This run uses the IHP SG13G2 PDK with a modified .lib file. The gates' delay, capacitance and power values were changed, so the results differ from those of the original IHP SG13G2. The other PDK files (.lef, .gds, wire RC) are unchanged.

**src/rtl/apu_pkg.sv**
```systemverilog
// Shared constants for the APU frame sequencer: step count, full length
// values, the per-step tick masks and the AC'97 prescale value.
package apu_pkg;

  localparam int unsigned FRAME_STEPS   = 8;
  localparam int unsigned STEP_W        = $clog2(FRAME_STEPS);
  localparam int unsigned LEN_FULL_SQ   = 64;
  localparam int unsigned LEN_FULL_WAVE = 256;
  localparam int unsigned PRESCALE_AC97 = 24000;

  // Bit S set means the tick fires on the wrap that leaves step S.
  localparam logic [FRAME_STEPS-1:0] LEN_STEP_MASK   = 8'b0101_0101;
  localparam logic [FRAME_STEPS-1:0] SWEEP_STEP_MASK = 8'b0100_0100;
  localparam logic [FRAME_STEPS-1:0] ENV_STEP_MASK   = 8'b1000_0000;

  function automatic logic step_hit(input logic [FRAME_STEPS-1:0] mask,
                                    input logic [STEP_W-1:0]      step);
    return mask[step];
  endfunction

endpackage

```
**src/rtl/apu_length_counter.sv**
```systemverilog
// One channel's length counter: trigger edge detect, load, decrement on
// length ticks, and the channel-active flag.
module apu_length_counter
  import apu_pkg::*;
#(
  parameter int unsigned DATA_W = 6,
  parameter int unsigned FULL   = LEN_FULL_SQ,
  parameter int unsigned CNT_W  = $clog2(FULL) + 1
) (
  input  logic              clk,
  input  logic              reset_b,
  input  logic              enable,
  input  logic              trigger,
  input  logic              dont_loop,
  input  logic [DATA_W-1:0] length_data,
  input  logic              dac_enable,
  input  logic              length_tick,
  output logic              on_flag
);

  logic             trig_q, trig_d;
  logic [CNT_W-1:0] cnt_q, cnt_d;
  logic             on_q, on_d;

  always_comb begin
    trig_d = trigger;
    cnt_d  = cnt_q;
    on_d   = on_q;
    if (!enable) begin
      cnt_d = '0;
      on_d  = 1'b0;
    end else if (trigger && !trig_q) begin
      // A trigger on a tick edge takes priority: load only, no decrement.
      cnt_d = CNT_W'(FULL) - CNT_W'(length_data);
      on_d  = dac_enable;
    end else begin
      if (length_tick && dont_loop && (cnt_q != '0)) begin
        cnt_d = cnt_q - CNT_W'(1);
        if (cnt_d == '0) on_d = 1'b0;
      end
      if (!dac_enable) on_d = 1'b0;
    end
  end

  always_ff @(posedge clk) begin
    if (!reset_b) begin
      trig_q <= trigger;
      cnt_q  <= '0;
      on_q   <= 1'b0;
    end else begin
      trig_q <= trig_d;
      cnt_q  <= cnt_d;
      on_q   <= on_d;
    end
  end

  assign on_flag = on_q;

endmodule

```
**src/rtl/apu_frame_sequencer.sv**
```systemverilog
// Frame sequencer: divides the bit clock to the 512 Hz step rate, issues
// length/sweep/envelope enable pulses and owns the four length counters.
module apu_frame_sequencer
  import apu_pkg::*;
#(
  parameter int unsigned PRESCALE = PRESCALE_AC97,
  parameter int unsigned PRE_W    = 15
) (
  input  logic       clk,
  input  logic       reset_b,
  input  logic       sound_master_enable,
  input  logic       ch1_reset,
  input  logic       ch2_reset,
  input  logic       ch3_reset,
  input  logic       ch4_reset,
  input  logic       ch1_dont_loop,
  input  logic       ch2_dont_loop,
  input  logic       ch3_dont_loop,
  input  logic       ch4_dont_loop,
  input  logic [5:0] ch1_length_data,
  input  logic [5:0] ch2_length_data,
  input  logic [7:0] ch3_length_data,
  input  logic [5:0] ch4_length_data,
  input  logic       ch3_enable,
  output logic [2:0] frame_step,
  output logic       length_tick,
  output logic       sweep_tick,
  output logic       envelope_tick,
  output logic       ch1_on_flag,
  output logic       ch2_on_flag,
  output logic       ch3_on_flag,
  output logic       ch4_on_flag
);

  logic [PRE_W-1:0]  pre_q, pre_d;
  logic [STEP_W-1:0] step_q, step_d;
  logic              len_q, len_d;
  logic              sweep_q, sweep_d;
  logic              env_q, env_d;
  logic              wrap;

  assign wrap = (pre_q == PRE_W'(PRESCALE - 1));

  always_comb begin
    pre_d   = pre_q;
    step_d  = step_q;
    len_d   = 1'b0;
    sweep_d = 1'b0;
    env_d   = 1'b0;
    if (!sound_master_enable) begin
      pre_d  = '0;
      step_d = '0;
    end else if (wrap) begin
      pre_d   = '0;
      step_d  = step_q + STEP_W'(1);
      len_d   = step_hit(LEN_STEP_MASK, step_q);
      sweep_d = step_hit(SWEEP_STEP_MASK, step_q);
      env_d   = step_hit(ENV_STEP_MASK, step_q);
    end else begin
      pre_d = pre_q + PRE_W'(1);
    end
  end

  always_ff @(posedge clk) begin
    if (!reset_b) begin
      pre_q   <= '0;
      step_q  <= '0;
      len_q   <= 1'b0;
      sweep_q <= 1'b0;
      env_q   <= 1'b0;
    end else begin
      pre_q   <= pre_d;
      step_q  <= step_d;
      len_q   <= len_d;
      sweep_q <= sweep_d;
      env_q   <= env_d;
    end
  end

  assign frame_step    = step_q;
  assign length_tick   = len_q;
  assign sweep_tick    = sweep_q;
  assign envelope_tick = env_q;

  apu_length_counter #(.DATA_W(6), .FULL(LEN_FULL_SQ)) u_len_ch1 (
    .clk(clk), .reset_b(reset_b), .enable(sound_master_enable),
    .trigger(ch1_reset), .dont_loop(ch1_dont_loop), .length_data(ch1_length_data),
    .dac_enable(1'b1), .length_tick(len_q), .on_flag(ch1_on_flag)
  );

  apu_length_counter #(.DATA_W(6), .FULL(LEN_FULL_SQ)) u_len_ch2 (
    .clk(clk), .reset_b(reset_b), .enable(sound_master_enable),
    .trigger(ch2_reset), .dont_loop(ch2_dont_loop), .length_data(ch2_length_data),
    .dac_enable(1'b1), .length_tick(len_q), .on_flag(ch2_on_flag)
  );

  apu_length_counter #(.DATA_W(8), .FULL(LEN_FULL_WAVE)) u_len_ch3 (
    .clk(clk), .reset_b(reset_b), .enable(sound_master_enable),
    .trigger(ch3_reset), .dont_loop(ch3_dont_loop), .length_data(ch3_length_data),
    .dac_enable(ch3_enable), .length_tick(len_q), .on_flag(ch3_on_flag)
  );

  apu_length_counter #(.DATA_W(6), .FULL(LEN_FULL_SQ)) u_len_ch4 (
    .clk(clk), .reset_b(reset_b), .enable(sound_master_enable),
    .trigger(ch4_reset), .dont_loop(ch4_dont_loop), .length_data(ch4_length_data),
    .dac_enable(1'b1), .length_tick(len_q), .on_flag(ch4_on_flag)
  );

endmodule

```
**config.mk**
```make
export PLATFORM = ihp-sg13g2
export DESIGN_NAME = apu_frame_sequencer
export DESIGN_NICKNAME = d
export VERILOG_FILES = /design/src/rtl/apu_pkg.sv /design/src/rtl/apu_length_counter.sv /design/src/rtl/apu_frame_sequencer.sv
export SDC_FILE = /design/constraint.sdc
export NUM_CORES = 1
export LEC_CHECK = 0
export BUFFER_PORTS_ARGS = -buffer_cell sg13g2_buf_2
export CAP_MARGIN = 20
export CORE_MARGIN = 24
export CORE_UTILIZATION = 50
export DETAILED_ROUTE_END_ITERATION = 8
export LIB_FILES = /design/modified/sg13g2_stdcell_typ_1p20V_25C.lib
export PLACE_DENSITY_LB_ADDON = 0.25
export SLEW_MARGIN = 20
export SYNTH_ARGS = -nofsm -noshare
export SYNTH_HDL_FRONTEND = slang
export SYNTH_SLANG_ARGS = --single-unit
```
**constraint.sdc**
```tcl
create_clock -name clk -period 0.8 [get_ports clk]
set_input_delay 0.04 -clock clk [delete_from_list [all_inputs] [get_ports clk]]
set_output_delay 0.04 -clock clk [all_outputs]
set_load 0.02 [all_outputs]
```
**ihp-sg13g2_excerpts/config.mk**
```make
# Excerpt of ihp-sg13g2/config.mk
# The design's config.mk overrides what is set with ?=.
export DONT_USE_CELLS += \
sg13g2_lgcp_1 \
sg13g2_sighold \
sg13g2_slgcp_1 \
sg13g2_dfrbp_2
export CORE_MARGIN ?= 17.5
export PLACE_DENSITY ?= 0.65
export MIN_ROUTING_LAYER    ?= Metal2
export MAX_ROUTING_LAYER    ?= Metal5
```
**ihp-sg13g2_excerpts/tech.lef**
```lef
# Excerpt of ihp-sg13g2/lef/sg13g2_tech.lef
LAYER Metal2
  TYPE ROUTING ;
  DIRECTION VERTICAL ;
  PITCH 0.48 ;
  WIDTH 0.20 ;
END Metal2
LAYER Metal3
  TYPE ROUTING ;
  DIRECTION HORIZONTAL ;
  PITCH 0.42 ;
  WIDTH 0.20 ;
END Metal3
LAYER Metal4
  TYPE ROUTING ;
  DIRECTION VERTICAL ;
  PITCH 0.48 ;
  WIDTH 0.20 ;
END Metal4
LAYER Metal5
  TYPE ROUTING ;
  DIRECTION HORIZONTAL ;
  PITCH 0.42 ;
  WIDTH 0.20 ;
END Metal5
# Excerpt of ihp-sg13g2/lef/sg13g2_stdcell.lef
SITE CoreSite
  CLASS CORE ;
  SIZE 0.48 BY 3.78 ;
END CoreSite
```
**ihp-sg13g2_excerpts/setRC.tcl**
```tcl
# Excerpt of ihp-sg13g2/setRC.tcl
# Resistance in kohm and capacitance in pF, per um of wire. Final timing uses extracted values instead.
set_layer_rc -layer Metal2 -resistance 2.53519E-03 -capacitance 1.69121E-04
set_layer_rc -layer Metal3 -resistance 1.54329E-03 -capacitance 1.82832E-04
set_layer_rc -layer Metal4 -resistance 6.31424E-04 -capacitance 1.66454E-04
set_layer_rc -layer Metal5 -resistance 6.84051E-04 -capacitance 8.57431E-05
set_wire_rc -signal -resistance 2.07259E-03 -capacitance 1.73072E-04
set_wire_rc -clock -resistance 2.48603E-03 -capacitance 1.44812E-04
```
**ihp-sg13g2_excerpts/modified/cells.lib**
```liberty
/* Modified .lib (not the original IHP SG13G2 values) */
/* Excerpt of the modified library that the flow read. It holds, for a selection of cell families,
   the type with the most total area after synthesis of run 1. Some cells of the worst setup path
   after synthesis of run 1 are included. Some of that path's arcs have their delay table, with only
   the index points near the path's slews and loads. Further tables are examples, with their first
   few index points only. Everything else is left out. */
/* /design/modified/sg13g2_stdcell_typ_1p20V_25C.lib (modified) */
library (sg13g2_stdcell_typ_1p20V_25C) {
  delay_model : table_lookup;
  capacitive_load_unit (1,pf);
  leakage_power_unit : "1pW";
  time_unit : "1ns";
  voltage_unit : "1V";
  nom_voltage : 1.2;
  power_lut_template (POWER_7x7ds1) {
    variable_1 : input_transition_time;
    variable_2 : total_output_net_capacitance;
  }
  lu_table_template (TIMING_DELAY_7x7ds1) {
    variable_1 : input_net_transition;
    variable_2 : total_output_net_capacitance;
  }
  power_lut_template (passive_POWER_7x1ds1) {
    variable_1 : input_transition_time;
  }
  cell (sg13g2_a21oi_1) {
    area : 9.072;
    cell_leakage_power : 242.691;
    pin (Y) {
      direction : "output";
      function : "!((A1*A2)+B1)";
      max_capacitance : 0.3;
      timing () {
        related_pin : "A1";
        timing_sense : negative_unate;
        timing_type : combinational;
        cell_rise (TIMING_DELAY_7x7ds1) {
          index_1 ("0.0186, 0.0966");
          index_2 ("0.001, 0.0234");
          values ( \
            "0.0408119, 0.155472", \
            "0.0632036, 0.183711" \
          );
        }
      }
      internal_power () {
        related_pin : "B1";
        rise_power (POWER_7x7ds1) {
          index_1 ("0.0186, 0.0966");
          index_2 ("0.001, 0.0234, 0.039");
          values ( \
            "0.00231502, 0.00277691, 0.0027343", \
            "0.00225366, 0.00252001, 0.00256959" \
          );
        }
      }
    }
    pin (A1) {
      direction : "input";
      capacitance : 0.002381;
      rise_capacitance : 0.00235888;
      fall_capacitance : 0.00240312;
    }
    pin (A2) {
      direction : "input";
      capacitance : 0.0024091;
      rise_capacitance : 0.0024457;
      fall_capacitance : 0.0023725;
    }
    pin (B1) {
      direction : "input";
      capacitance : 0.00227385;
      rise_capacitance : 0.00232955;
      fall_capacitance : 0.00221815;
    }
  }
  cell (sg13g2_and4_1) {
    area : 14.5152;
    cell_leakage_power : 206.596;
    pin (X) {
      direction : "output";
      function : "(A*B*C*D)";
      max_capacitance : 0.3;
      timing () {
        related_pin : "C";
        timing_sense : positive_unate;
        timing_type : combinational;
        cell_rise (TIMING_DELAY_7x7ds1) {
          index_1 ("0.0186, 0.0966, 0.174");
          index_2 ("0.001, 0.0234");
          values ( \
            "0.105828, 0.170736", \
            "0.127908, 0.193041", \
            "0.144738, 0.210766" \
          );
        }
      }
    }
    pin (A) {
      direction : "input";
      capacitance : 0.00182472;
      rise_capacitance : 0.00181443;
      fall_capacitance : 0.00183502;
    }
    pin (B) {
      direction : "input";
      capacitance : 0.00192176;
      rise_capacitance : 0.0019483;
      fall_capacitance : 0.00189521;
    }
    pin (C) {
      direction : "input";
      capacitance : 0.00191822;
      rise_capacitance : 0.00195193;
      fall_capacitance : 0.00188451;
    }
    pin (D) {
      direction : "input";
      capacitance : 0.00192435;
      rise_capacitance : 0.00196532;
      fall_capacitance : 0.00188336;
    }
  }
  cell (sg13g2_buf_1) {
    area : 7.2576;
    cell_leakage_power : 279.102;
    pin (X) {
      direction : "output";
      function : "A";
      max_capacitance : 0.3;
      timing () {
        related_pin : "A";
        timing_sense : positive_unate;
        timing_type : combinational;
        cell_rise (TIMING_DELAY_7x7ds1) {
          index_1 ("0.0186, 0.0966");
          index_2 ("0.001, 0.0234");
          values ( \
            "0.0258445, 0.0599638", \
            "0.0431466, 0.0775986" \
          );
        }
      }
    }
    pin (A) {
      direction : "input";
      capacitance : 0.00187861;
      rise_capacitance : 0.00190297;
      fall_capacitance : 0.00185426;
    }
  }
  cell (sg13g2_dfrbpq_1) {
    area : 48.9888;
    cell_leakage_power : 1153.77;
    pin (Q) {
      direction : "output";
      function : "IQ";
      max_capacitance : 0.3;
      timing () {
        related_pin : "CLK";
        timing_sense : non_unate;
        timing_type : rising_edge;
        cell_fall (TIMING_DELAY_7x7ds1) {
          index_1 ("0.0186, 0.0966, 0.174");
          index_2 ("0.001, 0.0234, 0.039");
          values ( \
            "0.0848568, 0.115015, 0.134052", \
            "0.105542, 0.135769, 0.154882", \
            "0.119447, 0.149659, 0.16875" \
          );
        }
      }
    }
    pin (CLK) {
      direction : "input";
      capacitance : 0.00232653;
      rise_capacitance : 0.00249425;
      fall_capacitance : 0.00213085;
      internal_power () {
        rise_power (passive_POWER_7x1ds1) {
          index_1 ("0.0186, 0.0966, 0.174");
          values ( \
            "0.0182272, 0.0175898, 0.0176334" \
          );
        }
      }
    }
    pin (D) {
      direction : "input";
      capacitance : 0.00119248;
      rise_capacitance : 0.00118401;
      fall_capacitance : 0.00120096;
    }
    pin (RESET_B) {
      direction : "input";
      capacitance : 0.00427279;
      rise_capacitance : 0.00428114;
      fall_capacitance : 0.00426584;
    }
    ff (IQ,IQN) {
      clear : "RESET_B'";
      clocked_on : "CLK";
      next_state : "D";
    }
  }
  cell (sg13g2_inv_1) {
    area : 5.4432;
    cell_leakage_power : 148.058;
    pin (Y) {
      direction : "output";
      function : "!(A)";
      max_capacitance : 0.3;
      timing () {
        related_pin : "A";
        timing_sense : negative_unate;
        timing_type : combinational;
        cell_rise (TIMING_DELAY_7x7ds1) {
          index_1 ("0.0186, 0.0966");
          index_2 ("0.001, 0.0234");
          values ( \
            "0.0185082, 0.0764072", \
            "0.0358501, 0.114641" \
          );
        }
      }
    }
    pin (A) {
      direction : "input";
      capacitance : 0.00197854;
      rise_capacitance : 0.00201425;
      fall_capacitance : 0.00194284;
    }
  }
  cell (sg13g2_mux2_1) {
    area : 18.144;
    cell_leakage_power : 603.531;
    pin (X) {
      direction : "output";
      function : "(!S*A0)+(S*A1)";
      max_capacitance : 0.3;
      timing () {
        related_pin : "A0";
        timing_sense : positive_unate;
        timing_type : combinational;
        cell_rise (TIMING_DELAY_7x7ds1) {
          index_1 ("0.0186, 0.0966");
          index_2 ("0.001, 0.0234");
          values ( \
            "0.0396589, 0.0751092", \
            "0.0574862, 0.0931036" \
          );
        }
      }
    }
    pin (A0) {
      direction : "input";
      capacitance : 0.00280836;
      rise_capacitance : 0.00285124;
      fall_capacitance : 0.00276546;
    }
    pin (A1) {
      direction : "input";
      capacitance : 0.00291346;
      rise_capacitance : 0.00295617;
      fall_capacitance : 0.00287074;
    }
    pin (S) {
      direction : "input";
      capacitance : 0.00510081;
      rise_capacitance : 0.00514756;
      fall_capacitance : 0.00505407;
    }
  }
  cell (sg13g2_nand2b_1) {
    area : 9.072;
    cell_leakage_power : 297.108;
    pin (Y) {
      direction : "output";
      function : "!(!A_N*B)";
      max_capacitance : 0.3;
    }
    pin (A_N) {
      direction : "input";
      capacitance : 0.00170406;
      rise_capacitance : 0.0017268;
      fall_capacitance : 0.00168132;
    }
    pin (B) {
      direction : "input";
      capacitance : 0.00229928;
      rise_capacitance : 0.00238922;
      fall_capacitance : 0.00220935;
    }
  }
  cell (sg13g2_nand3_1) {
    area : 9.072;
    pin (Y) {
      direction : "output";
      function : "!(A*B*C)";
      max_capacitance : 0.3;
      timing () {
        related_pin : "C";
        timing_sense : negative_unate;
        timing_type : combinational;
        cell_rise (TIMING_DELAY_7x7ds1) {
          index_1 ("0.0186, 0.0966, 0.174");
          index_2 ("0.001, 0.0234");
          values ( \
            "0.0273063, 0.0834279", \
            "0.0537256, 0.121445", \
            "0.0689733, 0.152422" \
          );
        }
      }
    }
    pin (A) {
      direction : "input";
      capacitance : 0.00218863;
      rise_capacitance : 0.00221596;
      fall_capacitance : 0.00216129;
    }
    pin (B) {
      direction : "input";
      capacitance : 0.00228721;
      rise_capacitance : 0.00236733;
      fall_capacitance : 0.00220709;
    }
    pin (C) {
      direction : "input";
      capacitance : 0.00226417;
      rise_capacitance : 0.00235619;
      fall_capacitance : 0.00217215;
    }
  }
  cell (sg13g2_nor2_1) {
    area : 7.2576;
    cell_leakage_power : 166.676;
    pin (Y) {
      direction : "output";
      function : "!(A+B)";
      max_capacitance : 0.3;
      timing () {
        related_pin : "A";
        timing_sense : negative_unate;
        timing_type : combinational;
        cell_rise (TIMING_DELAY_7x7ds1) {
          index_1 ("0.0186, 0.0966, 0.174");
          index_2 ("0.001, 0.0234, 0.039");
          values ( \
            "0.0218129, 0.0899168, 0.136602", \
            "0.0341175, 0.106101, 0.152943", \
            "0.0408034, 0.120222, 0.167662" \
          );
        }
      }
    }
    pin (A) {
      direction : "input";
      capacitance : 0.00212848;
      rise_capacitance : 0.00210853;
      fall_capacitance : 0.00214843;
    }
    pin (B) {
      direction : "input";
      capacitance : 0.00204334;
      rise_capacitance : 0.00209494;
      fall_capacitance : 0.00199174;
    }
  }
  cell (sg13g2_o21ai_1) {
    area : 9.072;
    cell_leakage_power : 253.28;
    pin (Y) {
      direction : "output";
      function : "!((A1+A2)*B1)";
      max_capacitance : 0.3;
      timing () {
        related_pin : "A1";
        timing_sense : negative_unate;
        timing_type : combinational;
        cell_rise (TIMING_DELAY_7x7ds1) {
          index_1 ("0.0186, 0.0966, 0.174");
          index_2 ("0.001, 0.0234, 0.039");
          values ( \
            "0.0588205, 0.196792, 0.291266", \
            "0.0839065, 0.225308, 0.320031", \
            "0.100218, 0.249713, 0.344783" \
          );
        }
      }
    }
    pin (A1) {
      direction : "input";
      capacitance : 0.00310183;
      rise_capacitance : 0.00318705;
      fall_capacitance : 0.00301661;
    }
    pin (A2) {
      direction : "input";
      capacitance : 0.00307335;
      rise_capacitance : 0.00324534;
      fall_capacitance : 0.00290137;
    }
    pin (B1) {
      direction : "input";
      capacitance : 0.00295286;
      rise_capacitance : 0.00303565;
      fall_capacitance : 0.00287007;
    }
  }
  cell (sg13g2_or4_1) {
    area : 14.5152;
    cell_leakage_power : 273.04;
    pin (X) {
      direction : "output";
      function : "(A+B+C+D)";
      max_capacitance : 0.3;
      timing () {
        related_pin : "C";
        timing_sense : positive_unate;
        timing_type : combinational;
        cell_fall (TIMING_DELAY_7x7ds1) {
          index_1 ("0.0186, 0.0966");
          index_2 ("0.001, 0.0234");
          values ( \
            "0.146289, 0.222532", \
            "0.168841, 0.245646" \
          );
        }
      }
    }
    pin (A) {
      direction : "input";
      capacitance : 0.00207028;
      rise_capacitance : 0.00208082;
      fall_capacitance : 0.00205974;
    }
    pin (B) {
      direction : "input";
      capacitance : 0.00199772;
      rise_capacitance : 0.0020258;
      fall_capacitance : 0.00196965;
    }
    pin (C) {
      direction : "input";
      capacitance : 0.00197151;
      rise_capacitance : 0.0020123;
      fall_capacitance : 0.00193074;
    }
    pin (D) {
      direction : "input";
      capacitance : 0.00190583;
      rise_capacitance : 0.00198926;
      fall_capacitance : 0.00182241;
    }
  }
  cell (sg13g2_tiehi) {
    area : 7.2576;
    cell_leakage_power : 116.132;
    pin (L_HI) {
      direction : "output";
      function : "1";
    }
  }
  cell (sg13g2_xnor2_1) {
    area : 14.5152;
    cell_leakage_power : 290.203;
    pin (Y) {
      direction : "output";
      function : "!(A^B)";
      max_capacitance : 0.3;
      timing () {
        related_pin : "A";
        timing_sense : non_unate;
        timing_type : combinational;
        cell_rise (TIMING_DELAY_7x7ds1) {
          index_1 ("0.0186, 0.0966");
          index_2 ("0.001, 0.0234, 0.039");
          values ( \
            "0.0342695, 0.117441, 0.174099", \
            "0.0516208, 0.137707, 0.194594" \
          );
        }
      }
      internal_power () {
        related_pin : "B";
        rise_power (POWER_7x7ds1) {
          index_1 ("0.0186, 0.0966, 0.174");
          index_2 ("0.001, 0.0234, 0.039");
          values ( \
            "0.00827285, 0.00823846, 0.00805078", \
            "0.00792217, 0.00808612, 0.00804628", \
            "0.00792797, 0.00810062, 0.00804343" \
          );
        }
      }
    }
    pin (A) {
      direction : "input";
      capacitance : 0.00567801;
      rise_capacitance : 0.00571153;
      fall_capacitance : 0.00564449;
    }
    pin (B) {
      direction : "input";
      capacitance : 0.00513919;
      rise_capacitance : 0.00516071;
      fall_capacitance : 0.00511768;
    }
  }
}
```
Results with the modified .lib:
Word level (Yosys, flattened, before mapping). Memory sizes are Yosys's and may differ from the RTL's. A register that Yosys moved wholly into a read port is not among the register bits. Cells that the tools add are included.

Register bits after elaboration: 56. RAM bits: 0. Bits of input ports: 38. Bits in latches: 0. Output and inout port bits: 10. Logic and storage cells: 94. Memories: 3. Memory bits (read-only): 24.

Memories: (name not given) (words 8, width 1, read ports 1, clocked after Yosys merged registers in 1, write ports 0, line apu_pkg.sv:18) `return mask[step];`; (name not given) (words 8, width 1, read ports 1, clocked after Yosys merged registers in 1, write ports 0, line apu_pkg.sv:18); (name not given) (words 8, width 1, read ports 1, clocked after Yosys merged registers in 1, write ports 0, line apu_pkg.sv:18).

Order comparisons: 0. Shift operators: 0. Div/mod/pow operators: 0. Reductions and logical operators: 41. Bitwise operators: 2. $add $sub $neg: 10. Multiplexer cells: 21. Multiply operators: 0. Equal/unequal tests: 3.

Operators with widths (number): 2-to-1 mux 7 bit (6); logical NOT 7 bit (3); nonzero test 7 bit (3); subtractor 7 x 1 -> 7 bit (second input constant) (3); subtractor 7 x 6 -> 7 bit (first input constant) (3); 2-to-1 mux 9 bit (2); adder 15 x 1 -> 15 bit (second input constant) (1); == test 15 bit (second input constant) (1); nonzero test 2 bit (7); 2-to-1 mux 1 bit (13); logical AND 1 bit (12); AND reduction 2 bit (5); logical NOT 9 bit (1); nonzero test 9 bit (1); subtractor 9 x 1 -> 9 bit (second input constant) (1); subtractor 9 x 8 -> 9 bit (first input constant) (1); logical NOT 1 bit (7); inequality test 3 x 1 -> 1 bit (second input constant) (2); adder 3 x 1 -> 3 bit (second input constant) (1); AND reduction 3 bit (1); OR reduction 3 bit (1); NOT 1 bit (2).

Depth between registers and ports, before layout. Gate-level depths: netlist of run 1.

Depth after elaboration: 6. Gate-level depth with buffers: 6. Depth with buffers taken out: 4.

Modules after synthesis. From an unflattened synthesis of run 1, not the netlist that was laid out.

Cells, all modules: 402. Area total of the unflattened synthesis: 6332.3 µm².

By module, submodules not included: apu_length_counter (u_len_ch1 ...) (area each 1065.1 µm², sequential area each 440.9 µm², cells each 70, instances 3); apu_frame_sequencer (area each 1828.9 µm², sequential area each 1028.8 µm², cells each 104, instances 1); apu_length_counter (u_len_ch3) (area each 1308.2 µm², sequential area each 538.9 µm², cells each 88, instances 1).

Worst setup path after synthesis of run 1. OpenSTA, ideal clock, no wires.

Path kind: flip-flop to flip-flop. Start point: register u_len_ch4.cnt_q[1]. End point: register u_len_ch4.cnt_q[5]. Setup time: 0.065 ns. Path slack: 0.140 ns. Required time: 0.735 ns. Buffers on the path: 0. Period minus slack after synthesis: 0.660 ns. Stages on the path, launching flop included: 5. Arrival: 0.596 ns. Path through: dfrbpq_1 > or4_1 > or4_1 > nand3_1 > and4_1.

Word-level cells in the longest chain between the ends: 3. Elaborated cells on any way between the ends: 6. Those cells by class: add/sub (1); mux (2); reduce/logical (3).

Ends and longest elaborated chain: start, declared (line apu_length_counter.sv:22) `logic [CNT_W-1:0] cnt_q, cnt_d;`; start signal, assigned (line apu_length_counter.sv:52) `cnt_q <= cnt_d;`; subtractor 7 x 1 -> 7 bit or nonzero test 7 bit (tied branches) (line apu_length_counter.sv:38, apu_length_counter.sv:37); 2-to-1 mux 7 bit or logical AND 1 bit (tied branches) (line apu_length_counter.sv:37) `if (length_tick && dont_loop && (cnt_q != '0)) begin`; 2-to-1 mux 7 bit or nonzero test 2 bit (tied branches).

Parallel ways exist; a longest one is shown, timed or not. The select of a mux whose other input is x is not followed. A chain may end at the register's enable or synchronous reset.

Worst setup path after layout of run 1.
Start point: register len_q, in the netlist length_tick. End point: register u_len_ch3.cnt_q[7].

Word-level cells in the longest chain between the ends: 3.

Ends and longest elaborated chain: start, declared (line apu_frame_sequencer.sv:37) `logic len_q, len_d;`; logical AND 1 bit (2 in series) (line apu_length_counter.sv:37); nonzero test 2 bit (no line); end signal, assigned (line apu_length_counter.sv:52); end, declared (line apu_length_counter.sv:22).

No other way between the ends.

The excerpt's cells in the synthesized netlist of run 1.
Cells by type: dfrbpq_1 (number 59, area 2890.3 µm²); a21oi_1 (number 38, area 344.7 µm²); xnor2_1 (number 21, area 304.8 µm²); o21ai_1 (number 33, area 299.4 µm²); nor2_1 (number 28, area 203.2 µm²); nand2b_1 (number 18, area 163.3 µm²); mux2_1 (number 8, area 145.2 µm²); nand3_1 (number 16, area 145.2 µm²); or4_1 (number 10, area 145.2 µm²); buf_1 (number 17, area 123.4 µm²); and4_1 (number 4, area 58.1 µm²); inv_1 (number 10, area 54.4 µm²); tiehi (number 1, area 7.3 µm²); other types (17) (number 127, area 1339.0 µm²); all cells (number 390, area 6223.4 µm²).

Worst setup path after synthesis of run 1, arc by arc. OpenSTA, ideal clock, no wires.

Path kind: flip-flop to flip-flop. Launch clock arrival: 0.0000 ns.

Arcs: dfrbpq_1 (pins CLK to Q, edges rise to fall, slew at the input 0.0000 ns, load capacitance 0.0159 pF, arc delay 0.0999 ns, output arrival 0.0999 ns); or4_1 (pins B to X, edges fall to fall, slew at the input 0.0314 ns, load capacitance 0.0090 pF, arc delay 0.1909 ns, output arrival 0.2908 ns); or4_1 (pins C to X, edges fall to fall, slew at the input 0.0540 ns, load capacitance 0.0022 pF, arc delay 0.1605 ns, output arrival 0.4514 ns); nand3_1 (pins C to Y, edges fall to rise, slew at the input 0.0348 ns, load capacitance 0.0020 pF, arc delay 0.0353 ns, output arrival 0.4866 ns); and4_1 (pins C to X, edges rise to rise, slew at the input 0.0287 ns, load capacitance 0.0012 pF, arc delay 0.1092 ns, output arrival 0.5959 ns).

Arrival: 0.5959 ns. Required time: 0.7355 ns. Path slack: 0.1396 ns.

Results with the modified .lib:
==> results of run 1 <==
layout by cell type (no fill, tap or decap), types with 9 or more instances in the layout:
cell type  Yosys  routed
a221oi_1       9       9
buf_1         17      26
buf_8          0      16
inv_1         10      10
nor2_1        28      28
nand3b_1      10      10
nand2b_1      18      18
nor3_1        19      19
o21ai_1       33      33
xnor2_1       21      21
or3_1         11      11
dfrbpq_1      59      59
nor4_1        18      18
or4_1         10      10
tiehi          1      59
a21oi_1       38      38
nand3_1       16      16
buf_2          1      54
nand2_1       21      21
final timing paths:
kind,slack (ns),from,end,cells past startpoint
worst max register to register,0.08,length_tick,u_len_ch3.cnt_q[7],5
worst min register to register,0.16,pre_q[0],pre_q[0],1
worst max-delay path,0.08,length_tick,u_len_ch3.cnt_q[7],5
worst min-delay path,0.03,ch3_length_data[7],u_len_ch3.cnt_q[7],3
sequential cells by signal, indices dropped and copies added (netlist names):
name,cells
envelope_tick,1
frame_step,3
length_tick,1
pre_q,15
sweep_tick,1
u_len_ch1.cnt_q,7
u_len_ch1.on_flag,1
u_len_ch1.trig_q,1
u_len_ch2.cnt_q,7
u_len_ch2.on_flag,1
u_len_ch2.trig_q,1
u_len_ch3.cnt_q,9
u_len_ch3.on_flag,1
u_len_ch3.trig_q,1
u_len_ch4.cnt_q,7
u_len_ch4.on_flag,1
u_len_ch4.trig_q,1
worst max-delay path: stages, from the launching register on:
cell      delay [ns]
dfrbpq_1        0.14
nand3b_1        0.13
buf_1           0.07
nor3_1          0.09
nand3_1         0.09
a221oi_1        0.13
final cells by class:
type	instances	area share
clock buffers	22	0.05716
inverters	10	0.007116
multi-input cells	301	0.4084
flip-flops and latches	59	0.3778
tie cells	59	0.05598
repair buffers	80	0.09345
what timing repair did:
item | in CTS | in global routing
setup buffers | 0 | 2
endpoints found under the hold margin | 5 | 0
setup endpoints to repair | 0 | 10
hold buffers | 5 | 0
routing by layer:
layer,up-vias,global-route usage
Metal3,72,0.09466
Metal5,-,0
Metal2,1328,0.1607
Metal4,9,0
Metal1,1675,-
metrics by stage:
| step | area, µm² | instances | util |
|---|---|---|---|
| 6_report | 7650 | 531 | 0.6490 |
| 5_1_grt | 7650 | 531 | 0.6490 |
| 4_1_cts | 7633 | 529 | 0.6476 |
| 3_5_place_dp | 7114 | 502 | 0.6036 |
| 3_3_place_gp | 7114 | 502 | 0.6036 |
| 2_1_floorplan | 6644 | 448 | - |
power by group:
part / switching, µW / total [µW] / internal (µW)
Sequential: 28.1 / 6760 / 6730
Clock: 750 / 2630 / 1880
Combinational: 208 / 436 / 228
cell families after synthesis:
family                 after synthesis
XOR/XNOR                            28
flip-flops                          59
AND/OR/NAND/NOR                    183
multiplexers                         8
AO/OA/AOI/OAI                       82
buffers and inverters               29
other                                1
==> run_results.csv, run 1 <==
group,metric,value,unit
setup_path,crit_fanout,8,
setup_path,path_class,"flop to flop",
yosys,synth-compound-area-share,0.1286,
global_route,grt_pass1_wl,18260,µm
timing,worst_pin_slew,0.2090,ns
layout,layout-drive-gt1-share,0.1375,
route,wl_metal4,302,µm
yosys,synth.distinct_cells,30,
yosys,synth_comb_area_leader,"simple AND/OR/NAND/NOR gates",
cts,clk_pin_slew_worst_paths,0.01,ns
yosys,synth_area_leaders,"dfrbpq_1, a21oi_1, xnor2_1",
timing,setup_viol,0,
yosys,synth.area.mux_share,0.02332,
timing,period_share,0.8965,
cts,cts_buffers,17,
cts,clockBufferDepth,2,
timing,finalMaxSlewViolations,0,
placed_design,hpwl,8814,µm
pwr,leakage,0.6188,µW
yosys,synth_warnings,1,
die,start_util,0.5280,
timing,setup_tns,0,ns
timing,fmax,1.394,GHz
timing,setup_slack,0.08280,ns
route,vias,3084,
timing,timing.final.crit_period,0.7172,ns
outcome,status,"finished, violations left",
route,final_antenna_net_count,0,
global_route,grt_pass1_vias,3041,
layout,seq_area,2890,µm²
layout,syn_to_final_growth,22.92,%
die,die_h,159.6,µm
yosys,synth_xor_area_frac,0.06531,
yosys,synth_common_cells,"dfrbpq_1, a21oi_1, o21ai_1",
placed_design,portBuffers,47,
outcome,violations,"fanout limit",
yosys,syn_inst,390,
route,dr.pass1.iters,5,
die,die_w,159.6,µm
yosys,synthFlopType,"dfrbpq_1",
die,io_pins,48,
timing,drv_fanout,1,
die,tap_cells,0,
global_route,overflow,0,
layout,fillers,600,
pwr,ir_drop,13.24,mV
cts,ctsResizeCount,0,
setup_path,worstSetupStartpointType,"flop",
die,fp-row-count,28,
yosys,netlist_area,6223,µm²
timing,skew,0.001606,ns
cts,clkLatencyLatePin,0.15,ns
yosys,yosysTopAreaCellShare,0.4644,
yosys,synth_area_leader_cell,"dfrbpq_1",
placed_design,post-place-ws,0.05618,ns
route,postRouteWirelength,11120,µm
setup_path,worstPathArrival,0.79,ns
global_route,grt_max_degree,17,
yosys,yosys_register_bits,59,
placed_design,gp_congestion,0.5103,
route,highest_layer,"Metal5",
route,drtIter0Drc,202,
timing,hold_viol,0,
route,routed_via_density,5.808,
route,wl_per_cell,20.94,µm
yosys,seq_area_frac_synth,0.4644,
global_route,antenna_found_initial,0,
die,core,11790,µm²
timing,maxSlewHeadroom,0.9167,
hold_path,hp-class,"input port to flop",
route,metal2Wirelength,6069,µm
route,drc_errors,0,
layout,nets,566,
cts,cts_tree,"built",
layout,multi_input_area,3124,µm²
setup_path,worstSetupEndpointType,"flop",
job,max-cap-violations,0,
layout,diodes,0,
pwr,powerDensity,1285,nW/µm²
yosys,syn_avg_cell_area,15.96,µm²
setup_path,crit_required,0.87,ns
timing,whs,0.03386,ns
yosys,synthSimpleGateAreaFrac,0.2848,
cts,cts_sinks,59,
cts,htree_levels,4,
timing,grt_setup_unrepaired,"false",
die,die_area,25460,µm²
yosys,yosysMostFrequentCell,"dfrbpq_1",
route,wl_metal3,4704,µm
cts,root_buffer,"buf_4",
pwr,p_total,9828,µW
global_route,track_usage,0.06199,
Note: power is estimated with default switching activity, not from simulation.
==> run 2, diff against run 1 <==
--- a/config.mk
+++ b/config.mk
@@ -5,6 +5,7 @@
 export SDC_FILE = /design/constraint.sdc
 export NUM_CORES = 1
 export LEC_CHECK = 0
+export ABC_AREA = 1
 export BUFFER_PORTS_ARGS = -buffer_cell sg13g2_buf_2
 export CAP_MARGIN = 20
 export CORE_MARGIN = 24
Results with the modified .lib:
==> run_results.csv, run 2 <==
group,metric,value,unit
outcome,status,"finished, violations left",
outcome,violations,"fanout limit",
timing,hold_viol,0,
timing,setup_tns,0,ns
cts,clkLatencyLatePin,0.14,ns
yosys,syn_inst,485,
yosys,syn_avg_cell_area,13.46,µm²
global_route,track_usage,0.06089,
cts,postCtsSetupBuffers,0,
global_route,grt_pass1_vias,3140,
layout,nets,653,
die,io_pins,48,
yosys,netlist_area,6528,µm²
route,dr.pass1.iters,4,
pwr,ir_drop,23.46,mV
yosys,synth_warnings,1,
setup_path,r2r_start,"u_len_ch4.cnt_q[0]",
cts,ctsResizeCount,0,
pwr,swShare,0.1052,
layout,layout_common_cells,"nor2_1, nor3_1, dfrbpq_1, tiehi, inv_1",
cts,cts_buffers,17,
timing,finalMaxSlewViolations,0,
setup_path,worstSetupEndpointType,"flop",
yosys,synth_area_leaders,"dfrbpq_1, nor2_1, nor3_1",
hold_path,hp-class,"input port to flop",
placed_design,portBuffers,47,
timing,grt_setup_unrepaired,"false",
route,wl_metal3,4826,µm
layout,syn_to_final_growth,20.90,%
yosys,synth_area_leader_cell,"dfrbpq_1",
die,die_h,162.3,µm
layout,largestRegisters,"pre_q (15), u_len_ch3.cnt_q (9)",
cts,root_buffer,"buf_4",
die,core,12520,µm²
setup_path,worstPathArrival,0.79,ns
job,max-cap-violations,0,
die,fp-row-count,29,
pwr,p_int,9000,µW
pwr,power_frac_comb,0.066,
cts,clockBufferDepth,2,
cts,clk_pin_slew_worst_paths,0.01,ns
setup_path,worstSetupEndpoint,"u_len_ch4.cnt_q[3]",
route,metal2Wirelength,6161,µm
layout,design_area,7893,µm²
cts,cts_tree,"built",
yosys,synth_common_cells,"nor2_1, nor3_1, dfrbpq_1",
route,drc_errors,0,
setup_path,r2r_cells,11,
cts,cts_sinks,59,
setup_path,crit_path_start,"u_len_ch4.cnt_q[0]",
yosys,yosys_register_bits,59,
die,die_w,162.3,µm
global_route,grt_pass1_wl,18540,µm
layout,largest_reg_flops,15,
pwr,pwr-share-seq,0.674,
pwr,p_sw,1058,µW
timing,skew,0.002306,ns
cts,htree_levels,4,
route,wl_per_cell,18.19,µm
timing,fmax,1.408,GHz
global_route,overflow,0,
route,drtIter0Drc,150,
global_route,grt_max_degree,17,
layout,diodes,0,
layout,top_register,"pre_q",
setup_path,reg2reg_slack,0.09,ns
setup_path,crit_required,0.88,ns
timing,maxSlewHeadroom,0.9551,
pwr,powerDensity,1275,nW/µm²
layout,mostFrequentLayoutCell,"nor2_1",
die,start_util,0.5213,
route,wl_metal4,252,µm
timing,drv_fanout,1,
timing,setup_viol,0,
timing,timing.final.crit_period,0.7102,ns
setup_path,worstSetupStartpointType,"flop",
timing,worst_pin_slew,0.1125,ns
placed_design,gp_congestion,0.5174,
yosys,seq_area_frac_synth,0.4428,
route,routed_via_density,5.227,
yosys,yosysMostFrequentCell,"nor2_1",
setup_path,r2r_end,"u_len_ch4.cnt_q[3]",
cts,cts_hold_buf,6,
timing,period_share,0.8877,
route,postRouteWirelength,11240,µm
die,die_area,26330,µm²
pwr,p_clk_frac,0.260,
die,tap_cells,0,
setup_path,crit_fanout,6,
layout,fillers,670,
yosys,synth.distinct_cells,27,
global_route,antenna_found_initial,0,
yosys,yosysTopAreaCellShare,0.4428,
route,vias,3230,
placed_design,dpl_cell_area,7357,µm²
route,final_antenna_net_count,0,
yosys,synthFlopType,"dfrbpq_1",
placed_design,hpwl,9110,µm
setup_path,path_class,"flop to flop",
pwr,leakage,0.6737,µW
layout,layout-drive-gt1-share,0.1553,
run 2: cell count changes after synthesis, sizes merged, moves of 11 or more:
cell / delta
o21ai: -32
nor2b: +23
nand2b: -13
inv: +50
or3: -11
nor3: +47
nor2: +111
run 2: worst min path at each step:
stage                     slack, ns                  to  depth (start not counted)                from
after global placement         0.09    u_len_ch3.trig_q                          1           ch3_reset
after floorplan                0.06    u_len_ch1.trig_q                          0           ch1_reset
after global routing           0.04  u_len_ch4.cnt_q[5]                          5  ch4_length_data[5]
after CTS                      0.04  u_len_ch3.cnt_q[8]                          6  ch3_length_data[7]
final                          0.04  u_len_ch3.cnt_q[8]                          6  ch3_length_data[7]
after detailed placement       0.09    u_len_ch1.trig_q                          1           ch1_reset
run 2: power groups by stage:
stage / Combinational [µW] / Sequential, µW / Clock (µW)
detailed placement: 628 / 6810 / 0
CTS: 654 / 6780 / 2660
finish: 661 / 6780 / 2620
floorplan: 469 / 6800 / 0
global route: 745 / 6780 / 2790
global placement: 611 / 6800 / 0
run 2: final cells by class:
class	count	area (µm²)	area share
inverter	60	333.9	0.04230
multi-input combinational	350	3168	0.4014
tie	59	428.2	0.05425
sequential	59	2890	0.3662
clock buffer	22	437.3	0.05540
timing repair buffer	68	635.0	0.08046
run 2: metrics by stage:
stage / cells / hold WS [ns] / setup slack, ns / power, µW / util
6_report: 618 / 0.04402 / 0.08984 / 10060 / 0.6303
5_1_grt: 618 / 0.04291 / 0.002111 / 10320 / 0.6303
4_1_cts: 618 / 0.03839 / 0.09550 / 10100 / 0.6303
3_5_place_dp: 590 / 0.08996 / 0.1120 / 7434 / 0.5875
3_3_place_gp: 590 / 0.08925 / 0.1339 / 7414 / 0.5875
2_1_floorplan: 543 / 0.05773 / 0.2220 / 7267 / -
run 2: metal layers:
metal,GRT usage,share of wire
Metal4,0.001035,0.022
Metal2,0.1580,0.55
Metal5,0,0.00027
Metal3,0.09218,0.43
run 2: cell families (layout without fill, tap and decap cells):
| group | count (synthesis) | after routing | synth area share |
|---|---|---|---|
| xor+xnor | 22 | 22 | 0.04892 |
| flops | 59 | 59 | 0.4428 |
| other cells | 1 | 59 | 0.001112 |
| simple gates | 287 | 287 | 0.3783 |
| buf+inv | 75 | 150 | 0.07087 |
| compound gates | 41 | 41 | 0.05807 |
run 2: critical path, cell delays in order (launching register included):
cell      delay, ns
dfrbpq_1       0.10
nor2_1         0.04
inv_1          0.04
nor2_2         0.04
nand3_1        0.08
nor2_1         0.06
a21oi_1        0.06
nor2_1         0.07
buf_1          0.07
nor2_1         0.02
a21oi_1        0.05
nor2_1         0.02
==> run 3, diff against run 2 <==
--- a/config.mk
+++ b/config.mk
@@ -6,10 +6,12 @@
 export NUM_CORES = 1
 export LEC_CHECK = 0
 export ABC_AREA = 1
+export ABC_CLOCK_PERIOD_IN_PS = 800
 export BUFFER_PORTS_ARGS = -buffer_cell sg13g2_buf_2
 export CAP_MARGIN = 20
 export CORE_MARGIN = 24
 export CORE_UTILIZATION = 50
+export CTS_BUF_LIST = sg13g2_buf_2
 export DETAILED_ROUTE_END_ITERATION = 8
 export LIB_FILES = /design/modified/sg13g2_stdcell_typ_1p20V_25C.lib
 export PLACE_DENSITY_LB_ADDON = 0.25
Results with the modified .lib:
==> run_results.csv, run 3 (synthesis gave the netlist of run 2 again) <==
group,metric,value,unit
global_route,antenna_found_initial,0,
cts,clkLatencyLatePin,0.14,ns
layout,largest_reg_flops,15,
route,vias,3179,
setup_path,r2r_start,"u_len_ch3.cnt_q[0]",
placed_design,gp_congestion,0.5174,
die,die_w,162.3,µm
cts,root_buffer,"buf_2",
global_route,track_usage,0.06051,
route,drc_errors,0,
die,tap_cells,0,
layout,post-route-util,0.6113,
setup_path,worstPathArrival,0.77,ns
route,postRouteWirelength,11080,µm
pwr,powerDensity,1126,nW/µm²
cts,clk_pin_slew_worst_paths,0.02,ns
job,max-cap-violations,0,
setup_path,crit_path_start,"u_len_ch3.cnt_q[0]",
die,die_area,26330,µm²
timing,hold_viol,0,
layout,mostFrequentLayoutCell,"nor2_1",
setup_path,r2r_cells,12,
die,io_pins,48,
placed_design,post-place-ws,0.1120,ns
pwr,ir_drop,21.48,mV
setup_path,worstSetupEndpoint,"u_len_ch3.cnt_q[0]",
layout,syn_to_final_growth,17.26,%
setup_path,crit_required,0.88,ns
route,routed_via_density,5.144,
layout,fillers,688,
cts,htree_levels,4,
global_route,overflow,0,
setup_path,worstSetupEndpointType,"flop",
cts,clockBufferDepth,2,
setup_path,r2r_end,"u_len_ch3.cnt_q[0]",
layout,layout-drive-gt1-share,0.1553,
timing,setup_viol,0,
timing,timing.final.crit_period,0.6970,ns
global_route,grt_max_degree,17,
layout,top_register,"pre_q",
global_route,grt_pass1_vias,3122,
timing,skew,0.005619,ns
timing,setup_tns,0,ns
placed_design,dp.cells,590,
die,core,12520,µm²
setup_path,crit_fanout,8,
setup_path,worstSetupStartpointType,"flop",
layout,final-instance-count-excl-fill,618,
layout,layout_common_cells,"nor2_1, buf_2, nor3_1",
global_route,grt_pass1_wl,18380,µm
timing,fmax,1.435,GHz
placed_design,hpwl,9110,µm
placed_design,portBuffers,47,
hold_path,min_path_cells,6,
hold_path,hp-class,"input port to flop",
cts,cts_sinks,59,
timing,grt_setup_unrepaired,"false",
layout,diodes,0,
layout,seq_area,2890,µm²
setup_path,path_class,"flop to flop",
cts,cts_tree,"built",
route,dr.pass1.iters,4,
timing,drv_fanout,1,
placed_design,dpl_cell_area,7357,µm²
layout,largestRegisters,"pre_q (15), u_len_ch3.cnt_q (9)",
die,die_h,162.3,µm
layout,nets,653,
die,fp-row-count,29,
pwr,leakage,0.6819,µW
outcome,violations,"fanout limit",
outcome,status,"finished, violations left",
route,wl_per_cell,17.93,µm
layout,design_area,7655,µm²
die,start_util,0.5213,
cts,ctsResizeCount,0,
route,drtIter0Drc,173,
layout,multi_input_area,3168,µm²
timing,setup_slack,0.1030,ns
setup_path,reg2reg_slack,0.10,ns
timing,period_share,0.8712,
timing,finalMaxSlewViolations,0,
timing,worst_pin_slew,0.1136,ns
cts,cts_buffers,17,
timing,maxSlewHeadroom,0.9547,
route,final_antenna_net_count,0,
cts,postCtsSetupBuffers,0,
run 3: changes by cell type in the layout (fill, tap and decap cells not counted):
| cell | delta |
|---|---|
| buf_8 | -16 |
| buf_4 | -1 |
| buf_2 | +17 |
run 3: metrics by stage:
step	hold slack, ns	power [µW]
detailed placement	0.08996	7434
global placement	0.08925	7414
floorplan	0.05773	7267
finish	0.04633	8622
global route	0.02735	8884
CTS	0.04027	8655
run 3: critical path: stages (launching register included):
cell and delay (ns):
dfrbpq_1 0.11, nor2_2 0.04, inv_2 0.03, nor2b_2 0.04, nand2_2 0.05, nor2_2 0.04, nand2b_2 0.05, nor3_2 0.04
nor2_1 0.03, nor2_2 0.04, buf_1 0.07, a21oi_1 0.06, nor2_1 0.03
run 3: how the worst min path moves through the flow:
stage	startpoint	endpoint	slack [ns]
global placement	ch3_reset	u_len_ch3.trig_q	0.09
detailed placement	ch1_reset	u_len_ch1.trig_q	0.09
global route	ch4_length_data[5]	u_len_ch4.cnt_q[5]	0.03
CTS	ch3_length_data[7]	u_len_ch3.cnt_q[8]	0.04
finish	ch3_length_data[7]	u_len_ch3.cnt_q[8]	0.05
floorplan	ch1_reset	u_len_ch1.trig_q	0.06
run 3: per-layer routing:
metal,GRT usage,routed length (µm),up-vias
Metal5,0,0,-
Metal4,0,346,0
Metal3,0.09377,4784,62
Metal2,0.1552,5947,1326
Metal1,-,-,1791
run 3: cell type report:
cell class / instances / share of cell area
Clock buffer: 22 / 0.02607
Timing Repair Buffer: 68 / 0.08296
Multi-Input combinational cell: 350 / 0.4138
Inverter: 60 / 0.04361
Sequential cell: 59 / 0.3776
Tie cell: 59 / 0.05594
run 3: power by group:
group,switching [µW],total [µW],internal (µW)
Clock,582,1210,623
Sequential,29.7,6760,6730
Combinational,290,657,367
Total,901,8620,7720
run 3: timing repair:
action / 4_1_cts / 5_1_grt
setup endpoints to repair: 0 / 0
hold endpoints to repair: 5 / 0
hold buffers: 6 / 0
